File: config.mk
export PLATFORM = ihp-sg13g2
export DESIGN_NAME = dmem_arbiter
export DESIGN_NICKNAME = d
export VERILOG_FILES = /design/src/rtl/dmem_arb_pkg.sv /design/src/rtl/arb_starve_ctr.sv /design/src/rtl/dmem_arbiter.sv
export SDC_FILE = /design/constraint.sdc
export NUM_CORES = 1
export LEC_CHECK = 0
export BUFFER_PORTS_ARGS = -buffer_cell sg13g2_buf_2
export CAP_MARGIN = 25
export CORE_UTILIZATION = 43
export CTS_BUF_LIST = sg13g2_buf_8
export DETAILED_ROUTE_END_ITERATION = 6
export PLACE_DENSITY = 0.86
export SYNTH_ARGS = -nofsm -noshare
export SYNTH_HDL_FRONTEND = slang
export SYNTH_SLANG_ARGS = --single-unit
File: constraint.sdc
create_clock -name clk -period 1.15 [get_ports clk]
set_input_delay 0.115 -clock clk [delete_from_list [all_inputs] [get_ports clk]]
set_output_delay 0.115 -clock clk [all_outputs]
set_load 0.05 [all_outputs]
File: src/rtl/dmem_arb_pkg.sv
// Shared constants and winner encoding for the data-memory arbiter.
// Imported by dmem_arbiter and arb_starve_ctr.
package dmem_arb_pkg;
  localparam int DMEM_ADDR_W  = 6;
  localparam int DMEM_DEPTH   = 64;
  localparam int STARVE_CNT_W = 4;

  typedef enum logic [1:0] {
    ARB_NONE,
    ARB_A,
    ARB_B
  } arb_win_e;
endpackage

File: src/rtl/arb_starve_ctr.sv
// Saturating count of consecutive cycles port B has been refused.
// at_limit flags that B must be force-granted.
module arb_starve_ctr
  import dmem_arb_pkg::*;
#(
  parameter int MAX_WAIT = 4
) (
  input  logic                    clk,
  input  logic                    rst,
  input  logic                    inc,
  input  logic                    clr,
  output logic [STARVE_CNT_W-1:0] count,
  output logic                    at_limit
);
  localparam logic [STARVE_CNT_W-1:0] LIMIT = STARVE_CNT_W'(MAX_WAIT);

  always_ff @(posedge clk or negedge rst) begin
    if (!rst) begin
      count <= '0;
    end else if (clr) begin
      count <= '0;
    end else if (inc && (count != LIMIT)) begin
      count <= count + 1'b1;
    end
  end

  assign at_limit = (count == LIMIT);
endmodule

File: src/rtl/dmem_arbiter.sv
// Two-port arbiter for the single-port data memory: port A has fixed priority,
// port B is force-granted after MAX_WAIT consecutive refusals.
module dmem_arbiter
  import dmem_arb_pkg::*;
#(
  parameter int WORDLENGHT = 32,
  parameter int MAX_WAIT   = 4
) (
  input  logic                   clk,
  input  logic                   rst,
  input  logic                   a_req,
  input  logic                   a_we,
  input  logic [DMEM_ADDR_W-1:0] a_addr,
  input  logic [WORDLENGHT-1:0]  a_wdata,
  output logic                   a_ack,
  output logic [WORDLENGHT-1:0]  a_rdata,
  output logic                   a_rvalid,
  input  logic                   b_req,
  input  logic                   b_we,
  input  logic [DMEM_ADDR_W-1:0] b_addr,
  input  logic [WORDLENGHT-1:0]  b_wdata,
  output logic                   b_ack,
  output logic [WORDLENGHT-1:0]  b_rdata,
  output logic                   b_rvalid,
  output logic [DMEM_ADDR_W-1:0] mem_addr,
  output logic                   mem_wr_en,
  output logic [WORDLENGHT-1:0]  mem_wr_data,
  input  logic [WORDLENGHT-1:0]  mem_rd_data,
  output logic                   b_starved
);
  arb_win_e                  win;
  logic                      at_limit;
  logic                      starve_hit;
  logic                      a_rd;
  logic                      b_rd;
  logic [STARVE_CNT_W-1:0]   wait_cnt_unused;

  arb_starve_ctr #(
    .MAX_WAIT(MAX_WAIT)
  ) u_ctr (
    .clk     (clk),
    .rst     (rst),
    .inc     (b_req && !b_ack),
    .clr     (b_ack || !b_req),
    .count   (wait_cnt_unused),
    .at_limit(at_limit)
  );

  assign starve_hit = at_limit && b_req;

  // Nothing may reach the memory while reset is held, so the winner is forced to none.
  always_comb begin
    win = ARB_NONE;
    if (!rst) begin
      win = ARB_NONE;
    end else if (starve_hit || (b_req && !a_req)) begin
      win = ARB_B;
    end else if (a_req) begin
      win = ARB_A;
    end
  end

  always_comb begin
    a_ack       = (win == ARB_A);
    b_ack       = (win == ARB_B);
    b_starved   = rst && starve_hit;
    mem_addr    = rst ? a_addr : '0;
    mem_wr_en   = 1'b0;
    mem_wr_data = '0;
    case (win)
      ARB_A: begin
        mem_addr    = a_addr;
        mem_wr_en   = a_we;
        mem_wr_data = a_wdata;
      end
      ARB_B: begin
        mem_addr    = b_addr;
        mem_wr_en   = b_we;
        mem_wr_data = b_wdata;
      end
      default: ;
    endcase
  end

  assign a_rd = (win == ARB_A) && !a_we;
  assign b_rd = (win == ARB_B) && !b_we;

  // rdata is only refreshed by a read to its own port; rvalid is a one-cycle pulse.
  always_ff @(posedge clk or negedge rst) begin
    if (!rst) begin
      a_rvalid <= 1'b0;
      b_rvalid <= 1'b0;
      a_rdata  <= '0;
      b_rdata  <= '0;
    end else begin
      a_rvalid <= a_rd;
      b_rvalid <= b_rd;
      if (a_rd) a_rdata <= mem_rd_data;
      if (b_rd) b_rdata <= mem_rd_data;
    end
  end
endmodule

### Word level (Yosys, flattened, before mapping)

Cells that the tools add are included.

| storage, ports and cells | value |
|---|---|
| register bits after elaboration | 70 |
| input bits | 114 |
| word-level logic and storage cells | 34 |

| cells by class | value |
|---|---|
| $add $sub $neg | 1 |
| equal/unequal tests | 4 |
| multiplexer cells | 9 |
| reduce and logical (&&, ||, !) cells | 15 |

Operators by type and width:

| cell | number |
|---|---|
| $pmux 32 s2 | 1 |
| $pmux 6 s2 | 1 |
| $mux 4 | 2 |
| $logic_and 1x1->1 | 7 |
| $mux 6 | 1 |
| $logic_not 1->1 | 5 |
| $add 4x1->4 const B | 1 |
| $eq 4x3->1 const B | 1 |
| $mux 2 | 2 |
| $ne 4x3->1 const B | 1 |
| $eq 2x1->1 const B | 1 |
| $eq 2x2->1 const B | 1 |
| $logic_or 1x1->1 | 2 |
| $pmux 1 s2 | 1 |
| $reduce_bool 2->1 | 1 |
| $mux 1 | 1 |

### Longest topological paths before layout

Gate-level depths: netlist (run 1).

| logic depth | value |
|---|---|
| depth after elaboration | 11 |
| mapped depth | 7 |
| mapped depth without buffers | 4 |

### Cells and area by module

A second synthesis (run 1) with hierarchy kept.

| unflattened totals | value |
|---|---|
| cells, all modules | 302 |
| area total of the unflattened synthesis | 6,250.6 um^2 |

By module, submodules not included:

| module | times used | cells each | area each (um^2) |
|---|---|---|---|
| dmem_arbiter | 1 | 283 | 5,905.9 |
| arb_starve_ctr | 1 | 19 | 344.7 |

### Worst setup path before layout (run 1)

OpenSTA, ideal clock, no wires.

| timing | value |
|---|---|
| path kind | reg-to-output |
| from | register u_ctr.count[1] |
| to | output mem_wr_data[30] |
| arrival time | 1,082 ps |
| required time | 1,035 ps |
| path slack | -47 ps |
| stages on the path, launching flop included | 7 |
| buffers on the path | 2 |
| cells stage by stage | dfrbpq_1 or2_1 o21ai_1 buf_4 buf_8 nand3_1 a21oi_1 |

| between the ends | value |
|---|---|
| word-level cells in the longest chain between the ends | 7 |
| elaborated cells on any way between the ends | 8 |
| classes of those cells | eq/ne: 3; mux: 3; reduce/logical: 2 |

Ends and longest elaborated chain:

| item | line | RTL |
|---|---|---|
| from (decl) | arb_starve_ctr.sv:12 | `output logic [STARVE_CNT_W-1:0] count,` |
| from (signal assigned) | arb_starve_ctr.sv:23 | `count <= count + 1'b1;` |
| $eq 4x3->1 * | arb_starve_ctr.sv:27 | `assign at_limit = (count == LIMIT);` |
| $logic_and 1x1->1 * | dmem_arbiter.sv:49 | `assign starve_hit = at_limit && b_req;` |
| $logic_or 1x1->1 * | dmem_arbiter.sv:56 | `end else if (starve_hit \|\| (b_req && !a_req)) begin` |
| $mux 2 * | dmem_arbiter.sv:56 |  |
| $mux 2 * | dmem_arbiter.sv:54 | `if (!rst) begin` |
| $eq 2x2->1 or $eq 2x1->1 (tied branches) | dmem_arbiter.sv:70 | `case (win)` |
| $pmux 32 s2 * | dmem_arbiter.sv:70 |  |
| to (decl) | dmem_arbiter.sv:27 | `output logic [WORDLENGHT-1:0] mem_wr_data,` |

Mark *: on every way between the ends. The rest lies on a longest branch, timed or not.

### Worst setup path in the final report (run 1)

| timing | value |
|---|---|
| from | register u_ctr.count[3] |
| to | output mem_wr_data[31] |

Same word-level chain as after synthesis.

==> results_dict.tcl, run 1 <==
set metrics [dict create \
    hold_violations 0 \
    cts-buffers-inserted 17 \
    critical_path.startpoint "u_ctr.count[3]" \
    worst-setup-path-type "flip-flop to output port" \
    post_synth_instance_area_sq_um 6660 \
    antenna_found_initial 0 \
    core_area_sq_um 15000 \
    antennaDiodeCount 0 \
    synth-seq-cells 70 \
    setup_slack_ns -0.227 \
    die_area_sq_um 25400 \
    numPortBuffers 221 \
    tritoncts "done" \
    clkSinkCount 70 \
    synthDistinctLibCells 24 \
    clkSlewWorstSetupHoldPaths_ns 0.03 \
    h-tree-depth 4 \
    postSynthAreaPerCell_sq_um 17.1 \
    final_common_cell "buf_2" \
    globalRouteTotalUtil_pct 11.1 \
    utilization_after_layout_pct 72.8 \
    final_max_slew_viol_count 0 \
    drv_fanout 1 \
    row_count 32 \
    timing.final.setup_violations 44 \
    syn2layout_area_growth_pct 63.8 \
    yosysWarnings 1 \
    ff2ff_setup_slack_ns -0.02 \
    worst_voltage_drop_across_the_vdd_grid_mv 30.6 \
    drive_gt1_share_pct 47.4 \
    max_cap_viol_count 0 \
    max_freq_mhz 726 \
    r2r-end "a_rdata[0]" \
    min_period_over_period_pct 120 \
    gp_congestion 0.622 \
    grt_max_degree 17 \
    drc_errors 0 \
    finalSetupTns_ns -7.92 \
    layout_common_cells "buf_2, nand3_1, buf_8" \
    global_route.overflow_total 0 \
    horiz_die_dim_um 159 \
    p_per_area_nw_per_um2 734 \
    hold_wc_path_type "input pin to flip-flop" \
    arrival_ns 1.26 \
    p_leak_nw 382 \
    dr.first_iter.drc_count 310 \
    start_util_pct 44.4 \
    synth_top_area_cell "dfrbpq_1" \
    max-slew-margin-rel_pct 90.2 \
    wl_per_cell_um 31.0 \
    failing_checks "fanout limit, setup timing" \
    tightestPinTransition_ns 0.247 \
    nWellTaps 0 \
    worst_r2r_startpoint "u_ctr.count[2]" \
    ioPinCount 222 \
    post_synthesis_sequential_area_ratio_pct 51.5 \
    first_global_vias 4130 \
    final.min_clock_period_ns 1.38 \
    post-dp-hpwl_um 16700 \
    clock_latency_ns 0.22 \
    rsz0062_at_grt "yes" \
    place_inst 664 \
    count_of_tritonroute_iterations_in_the_first_routing_pass 5 \
    post_drt_via_cell_ratio 5.87 \
    post_synth_main_area_contributors "dfrbpq_1, nand3_1, mux2_1" \
    grt_pass1_wl_um 31900 \
    detail-route-antenna-nets 0 \
    fp.dieH_um 159 \
    synthesis.instances 389 \
    hold_path_startpoint "mem_rd_data[7]" \
    mappedNetlistNets 503 \
    ctsRootBufferMaster "buf_8" \
    result_of_the_run "finished, violations left" \
    post-synth-top-area-fraction_pct 51.5 \
    clk_path_buf_depth 2 \
    worst_setup_path_endpoint "mem_wr_data[31]" \
    critical_path_required_ns 1.03 \
    reg2regPathDepth 9 \
    fin_skew_ns 0.00613 \
    endpoint_kind "output port" \
    critical_path.max_fanout 6 \
    wirelength_um 21800 \
    final_instance_count_without_filler_cells 702 \
    num_vias 4121 \
    timing.critical_path.from_type "flip-flop" \
    nNetsFinal 808 \
    hold_buffers 0 \
]
## sequential cells by signal, summed over array words and instances (netlist names)
register	flops
a_rdata	32
a_rvalid	1
b_rdata	32
b_rvalid	1
u_ctr.count	4
## critical path, stage by stage, from the launching register on
cell and delay [ns]:
dfrbpq_2 0.18, nand2b_1 0.10, o21ai_1 0.19, buf_8 0.15, buf_8 0.08, nand3_1 0.11, a21oi_2 0.12, buf_8 0.11
## logic make-up (layout without fill, tap and decap cells)
logic type | after synthesis | after routing | share of synthesized area [%]
compound gates | 48 | 48 | 6.54
buf+inv | 44 | 357 | 7.28
xor+xnor | 3 | 3 | 0.654
simple gates | 192 | 192 | 25.3
mux | 32 | 32 | 8.72
flops | 70 | 70 | 51.5
## how the worst min path moves through the flow
| stage | end | slack, ns | cells past startpoint |
|---|---|---|---|
| detailed placement | b_rdata[26] | 0.28 | 2 |
| global route | b_rdata[10] | 0.06 | 3 |
| floorplan | a_rdata[0] | 0.21 | 0 |
| finish | b_rdata[7] | 0.07 | 3 |
| global placement | b_rdata[0] | 0.27 | 2 |
| CTS | b_rdata[7] | 0.06 | 3 |
## synth_stat cells
cell type and number:
nand3_1 139, dfrbpq_1 70, a21oi_1 40, nand2_1 34, mux2_1 32, buf_1 21
buf_8 8, o21ai_1 8, buf_2 7, nor2_1 7, buf_4 4, inv_1 4
nand2b_1 2, nor2b_1 2, xor2_1 2, and2_1 1, and3_1 1, nand3b_1 1
nor2_2 1, nor3_1 1, nor4_1 1, or2_1 1, or4_1 1, xnor2_1 1
## where the power goes
| part | switching [W] | total, W | internal (W) |
|---|---|---|---|
| Sequential | 0.000159 | 0.00400 | 0.00384 |
| Combinational | 0.00142 | 0.00223 | 0.000815 |
| Clock | 0.000671 | 0.00177 | 0.00110 |
| Total | 0.00225 | 0.00800 | 0.00575 |
## stage by stage
step	area (sq um)	setup slack [ns]	hold WS [ns]	power, W
finish	10900	-0.227	0.0669	0.00800
global route	10900	-0.308	0.0562	0.00826
CTS	10600	-0.212	0.0565	0.00798
detailed placement	9420	-0.0472	0.277	0.00604
global placement	9420	0.00468	0.272	0.00597
floorplan	6860	0.0324	0.212	0.00525
## area by class of cell
cell class	instances	area (sq um)
Sequential cell	70	3430
Timing Repair Buffer	326	4020
Clock buffer	17	401
Clock inverter	10	54.4
Inverter	4	21.8
Multi-Input combinational cell	275	2970
Fill cell	604	4070
## layer usage
layer	vias up	track usage (%)	part of all wire [%]	routed length, um
Metal1	2055	-	-	-
Metal5	-	0	0.050	11
Metal3	157	16.5	42	9260
Metal2	1903	29.1	53	11500
Metal4	6	0.178	4.5	988
## timing repair
| item | 4_1_cts | 5_1_grt |
|---|---|---|
| hold endpoints to repair | 0 | 0 |
| pin swaps | 68 | 22 |
| setup buffers | 10 | 5 |
| gates cloned | 0 | 0 |
| gates resized for setup | 108 | 18 |
| setup endpoints to repair | 77 | 78 |
(Power assumes the default switching activity.)
==> run 2, diff against run 1 <==
--- a/config.mk
+++ b/config.mk
@@ -13,2 +13,3 @@
 export PLACE_DENSITY = 0.86
+export SETUP_SLACK_MARGIN = 0.1
 export SYNTH_ARGS = -nofsm -noshare
--- a/constraint.sdc
+++ b/constraint.sdc
@@ -3,2 +3,2 @@
 set_output_delay 0.115 -clock clk [all_outputs]
-set_load 0.05 [all_outputs]
+set_load 0.02 [all_outputs]
==> results_dict.tcl, run 2 (synthesis gave the netlist of run 1 again) <==
set metrics [dict create \
    wirelength_um 21100 \
    drive_gt1_share_pct 41.6 \
    global_route.overflow_total 0 \
    max_cap_viol_count 0 \
    hold-path-cell-count 3 \
    place_inst 649 \
    row_count 32 \
    worst_r2r_startpoint "u_ctr.count[3]" \
    slowest_stage "dfrbpq_2" \
    r2r-end "b_rdata[26]" \
    setup_slack_ns -0.309 \
    largest_registers "a_rdata: 32 flops, b_rdata: 32 flops, u_ctr.count: 4 flops" \
    final_common_cell "buf_2" \
    critical_path_required_ns 1.25 \
    failing_checks "fanout limit, setup timing" \
    gp_congestion 0.645 \
    drc_errors 0 \
    final.min_clock_period_ns 1.46 \
    antennaDiodeCount 0 \
    hold_buffers 0 \
    clkSlewWorstSetupHoldPaths_ns 0.03 \
    worstPathCellList "nand2b_1, o21ai_1, buf_1, buf_1, buf_1, buf_1, buf_1, buf_1, buf_1, buf_2, buf_8, buf_16, nand3_1, nand2_1" \
    hold_path_startpoint "mem_rd_data[10]" \
    fp.dieH_um 159 \
    count_of_tritonroute_iterations_in_the_first_routing_pass 4 \
    start_util_pct 44.4 \
    rsz0062_at_grt "yes" \
    p_per_area_nw_per_um2 719 \
    timing.critical_path.from_type "flip-flop" \
    num_vias 4144 \
    ctsRootBufferMaster "buf_8" \
    hold_wc_path_type "input pin to flip-flop" \
    globalRouteTotalUtil_pct 10.7 \
    worst_voltage_drop_across_the_vdd_grid_mv 16.6 \
    max_freq_mhz 685 \
    die_area_sq_um 25400 \
    h-tree-depth 4 \
    clock_latency_ns 0.22 \
    crit_family "buffers and inverters" \
    layout_common_cells "buf_2, nand3_1, dfrbpq_1" \
    arrival_ns 1.56 \
    p_leak_nw 399 \
    fin_worst_hold_slack_ns 0.0637 \
    antenna_found_initial 0 \
    endpoint_kind "flip-flop" \
    reg2regPathDepth 14 \
    post_drt_via_cell_ratio 5.84 \
    core_area_sq_um 15000 \
    tightestPinTransition_ns 0.236 \
    holdPathEnd "b_rdata[10]" \
    ioPinCount 222 \
    biggest_cell_delay_along_the_critical_path_ns 0.19 \
    wl_per_cell_um 29.8 \
    final_instance_count_without_filler_cells 709 \
    final_max_slew_viol_count 0 \
    clkSinkCount 70 \
    horiz_die_dim_um 159 \
    worst-setup-path-type "flip-flop to flip-flop" \
    first_global_vias 4218 \
    cts-buffers-inserted 17 \
    nWellTaps 0 \
    detail-route-antenna-nets 0 \
    dr.first_iter.drc_count 323 \
    tritoncts "done" \
    timing.final.setup_violations 93 \
    drv_fanout 1 \
    min_period_over_period_pct 127 \
    syn2layout_area_growth_pct 53.3 \
    grt_pass1_wl_um 30800 \
    critical_path_buf_inv_count 10 \
    nNetsFinal 815 \
    clk_path_buf_depth 2 \
    numPortBuffers 221 \
    result_of_the_run "finished, violations left" \
    critical_path.startpoint "u_ctr.count[3]" \
    grt_max_degree 17 \
    critical_path.max_fanout 7 \
    max-slew-margin-rel_pct 90.6 \
    ff2ff_setup_slack_ns -0.31 \
    post-dp-hpwl_um 16700 \
    cpMostUsedCell "buf_1" \
    pre_cts_slack_ns -0.0972 \
    fin_skew_ns 0.00405 \
    hold_violations 0 \
]
[run 2: tightest hold or removal path, stage by stage]
cell     delay (ns)
buf_2          0.06
nand3_1        0.04
nand2_1        0.04
[run 2: report_power, final]
| group | internal [W] | switching, W |
|---|---|---|
| logic | 0.000723 | 0.000826 |
| clock network | 0.00110 | 0.000692 |
| registers | 0.00384 | 0.000160 |
| total | 0.00566 | 0.00168 |
[run 2: timing repair]
| item | CTS | global route |
|---|---|---|
| setup buffers | 20 | 13 |
| setup endpoints to repair | 93 | 108 |
| hold endpoints to repair | 0 | 0 |
| resized for setup | 51 | 25 |
| pin swaps | 97 | 7 |
[run 2: how the worst max path moves through the flow]
stage	slack, ns	cells after the start	end
after CTS	-0.26	8	mem_addr[1]
after global routing	-0.40	9	mem_addr[1]
after global placement	0.02	7	mem_wr_data[9]
final	-0.31	14	b_rdata[26]
after detailed placement	-0.1	8	mem_addr[1]
after floorplan	0.13	6	mem_wr_data[30]
[run 2: per-stage QoR]
stage | cell area (sq um) | total power [W] | TNS [ns] | utilization (%)
global route | 10200 | 0.00759 | -24.16 | 68.1
finish | 10200 | 0.00734 | -15.42 | 68.1
global placement | 8920 | 0.00536 | 0 | 59.5
CTS | 9900 | 0.00732 | -11.60 | 66.1
floorplan | 6660 | 0.00467 | 0 | -
detailed placement | 8920 | 0.00542 | -0.824 | 59.5
[run 2: metal layers]
metal	up-vias	track usage, %	wire length (um)	share of wire (%)
Metal1	2074	-	-	-
Metal2	1927	25.7	10700	50
Metal3	135	17.8	9870	47
Metal4	8	0.338	588	2.8
Metal5	-	0	27	0.13
[run 2: area by class of cell]
type	count	area (sq um)
fill	679	4770
timing repair buffer	333	3520
sequential	70	3430
multi-input combinational	275	2770
clock buffer	17	401
clock inverter	10	54.4
inverter	4	21.8
==> run 3, diff against run 2 <==
Settings changed: CTS_BUF_LIST sg13g2_buf_8 to default.
==> results_dict.tcl, run 3 (synthesis gave the netlist of run 1 again) <==
set metrics [dict create \
    clk_path_buf_depth 2 \
    reg2regPathDepth 16 \
    clkSinkCount 70 \
    r2r-end "b_rdata[26]" \
    ioPinCount 222 \
    post_drt_via_cell_ratio 6.02 \
    min_period_over_period_pct 138 \
    max_freq_mhz 631 \
    pre_cts_slack_ns -0.0972 \
    num_vias 4452 \
    fin_worst_hold_slack_ns 0.0201 \
    nWellTaps 0 \
    antenna_found_initial 0 \
    globalRouteTotalUtil_pct 11.7 \
    finalSetupTns_ns -21.80 \
    timing.final.setup_violations 79 \
    clock_latency_ns 0.34 \
    clkSlewWorstSetupHoldPaths_ns 0.03 \
    final_max_slew_viol_count 0 \
    drv_fanout 1 \
    grt_pass1_wl_um 33400 \
    start_util_pct 44.4 \
    syn2layout_area_growth_pct 62.6 \
    wl_per_cell_um 31.5 \
    row_count 32 \
    final.min_clock_period_ns 1.58 \
    max_cap_viol_count 0 \
    post-dp-hpwl_um 16700 \
    final_instance_count_without_filler_cells 739 \
    sequential_cell_area_sq_um 3430 \
    post-layout-total-power_w 0.00747 \
    worst-setup-path-type "flip-flop to flip-flop" \
    die_area_sq_um 25400 \
    worst_voltage_drop_across_the_vdd_grid_mv 14.0 \
    core_area_sq_um 15000 \
    detail-route-antenna-nets 0 \
    gp_congestion 0.645 \
    p_per_area_nw_per_um2 690 \
    failing_checks "fanout limit, setup timing" \
    nNetsFinal 845 \
    layout_common_cells "buf_2, nand3_1, dfrbpq_1" \
    antennaDiodeCount 0 \
    critical_path.max_fanout 8 \
    timing.critical_path.from_type "flip-flop" \
    filler_cell_count 618 \
    cts-buffers-inserted 17 \
    hold_wc_path_type "input pin to flip-flop" \
    result_of_the_run "finished, violations left" \
    count_of_tritonroute_iterations_in_the_first_routing_pass 4 \
    setup_slack_ns -0.435 \
    drive_gt1_share_pct 40.5 \
    fin_skew_ns 0.00461 \
    hold_violations 0 \
    tritoncts "done" \
    dr.first_iter.drc_count 291 \
    first_global_vias 4382 \
    critical_path.startpoint "u_ctr.count[3]" \
    ctsRootBufferMaster "buf_4" \
    h-tree-depth 4 \
    critical_path_required_ns 1.36 \
    largest_registers "a_rdata: 32 flops, b_rdata: 32 flops, u_ctr.count: 4 flops" \
    horiz_die_dim_um 159 \
    p_leak_nw 378 \
    wirelength_um 23300 \
    arrival_ns 1.80 \
    worst_r2r_startpoint "u_ctr.count[3]" \
    final_common_cell "buf_2" \
    fp.dieH_um 159 \
    max-slew-margin-rel_pct 90.6 \
    global_route.overflow_total 0 \
    endpoint_kind "flip-flop" \
    worst_setup_path_endpoint "b_rdata[26]" \
    numPortBuffers 221 \
    tightestPinTransition_ns 0.236 \
    place_inst 649 \
    multiInputGateArea_sq_um 2790 \
    ff2ff_setup_slack_ns -0.43 \
    grt_max_degree 17 \
    drc_errors 0 \
    rsz0062_at_grt "yes" \
]
## run 3: changes by cell type in the layout (fill, tap and decap cells not counted), moves of 4 or more
cell           previous run  this run
buf_16                    6        10
buf_4                     4         8
dlygate4sd3_1             0        32
buf_8                    43        38
## run 3: layout make-up
type	instances	area share, %
clock buffer	17	3.62
clock inverter	10	0.503
inverter	4	0.201
multi-input combinational	275	25.8
sequential	70	31.7
timing repair buffer	363	38.2
## run 3: metrics by stage
stage               util, %  instance area (sq um)
detailed placement     59.5                   8920
global route           72.3                  10800
global placement       59.5                   8920
CTS                    69.6                  10400
finish                 72.3                  10800
floorplan                 -                   6660
## run 3: what timing repair did
action                     4_1_cts  5_1_grt
hold buffers                    32        0
setup endpoints to repair       93      108
resized for setup               49       39
pin swaps                       98       33
gates cloned                     0        0
setup buffers                   22        9
hold endpoints to repair        62        0
## run 3: worst min-delay path by stage
stage | start | endpoint | slack, ns | cells after the start
floorplan | rst | a_rdata[0] | 0.21 | 0
global placement | b_rdata[27] | b_rdata[27] | 0.27 | 2
detailed placement | b_rdata[29] | b_rdata[29] | 0.28 | 2
CTS | b_req | u_ctr.count[2] | 0.006 | 3
global route | b_req | u_ctr.count[2] | 0.02 | 3
finish | b_req | u_ctr.count[2] | 0.02 | 3
## run 3: power breakdown
part	total, W	switching [W]	internal (W)
clock network	0.00179	0.000714	0.00107
logic	0.00168	0.000873	0.000809
registers	0.00400	0.000166	0.00384
## run 3: critical path, cell delays in order, from the launching register on
cell and delay [ns]:
dfrbpq_2 0.20, nand2b_1 0.10, o21ai_1 0.13, buf_1 0.09, buf_1 0.06, buf_1 0.07, buf_1 0.07, buf_1 0.06
buf_1 0.07, buf_1 0.06, buf_1 0.06, buf_1 0.07, buf_2 0.08, buf_8 0.09, buf_16 0.08, nand3_1 0.09
nand2_1 0.08
## run 3: layer usage
metal | routed length (um) | share of wire, % | track usage (%)
Metal5 | 5 | 0.021 | 0
Metal4 | 1310 | 5.6 | 0.746
Metal3 | 10500 | 45 | 18.3
Metal2 | 11500 | 49 | 29.2
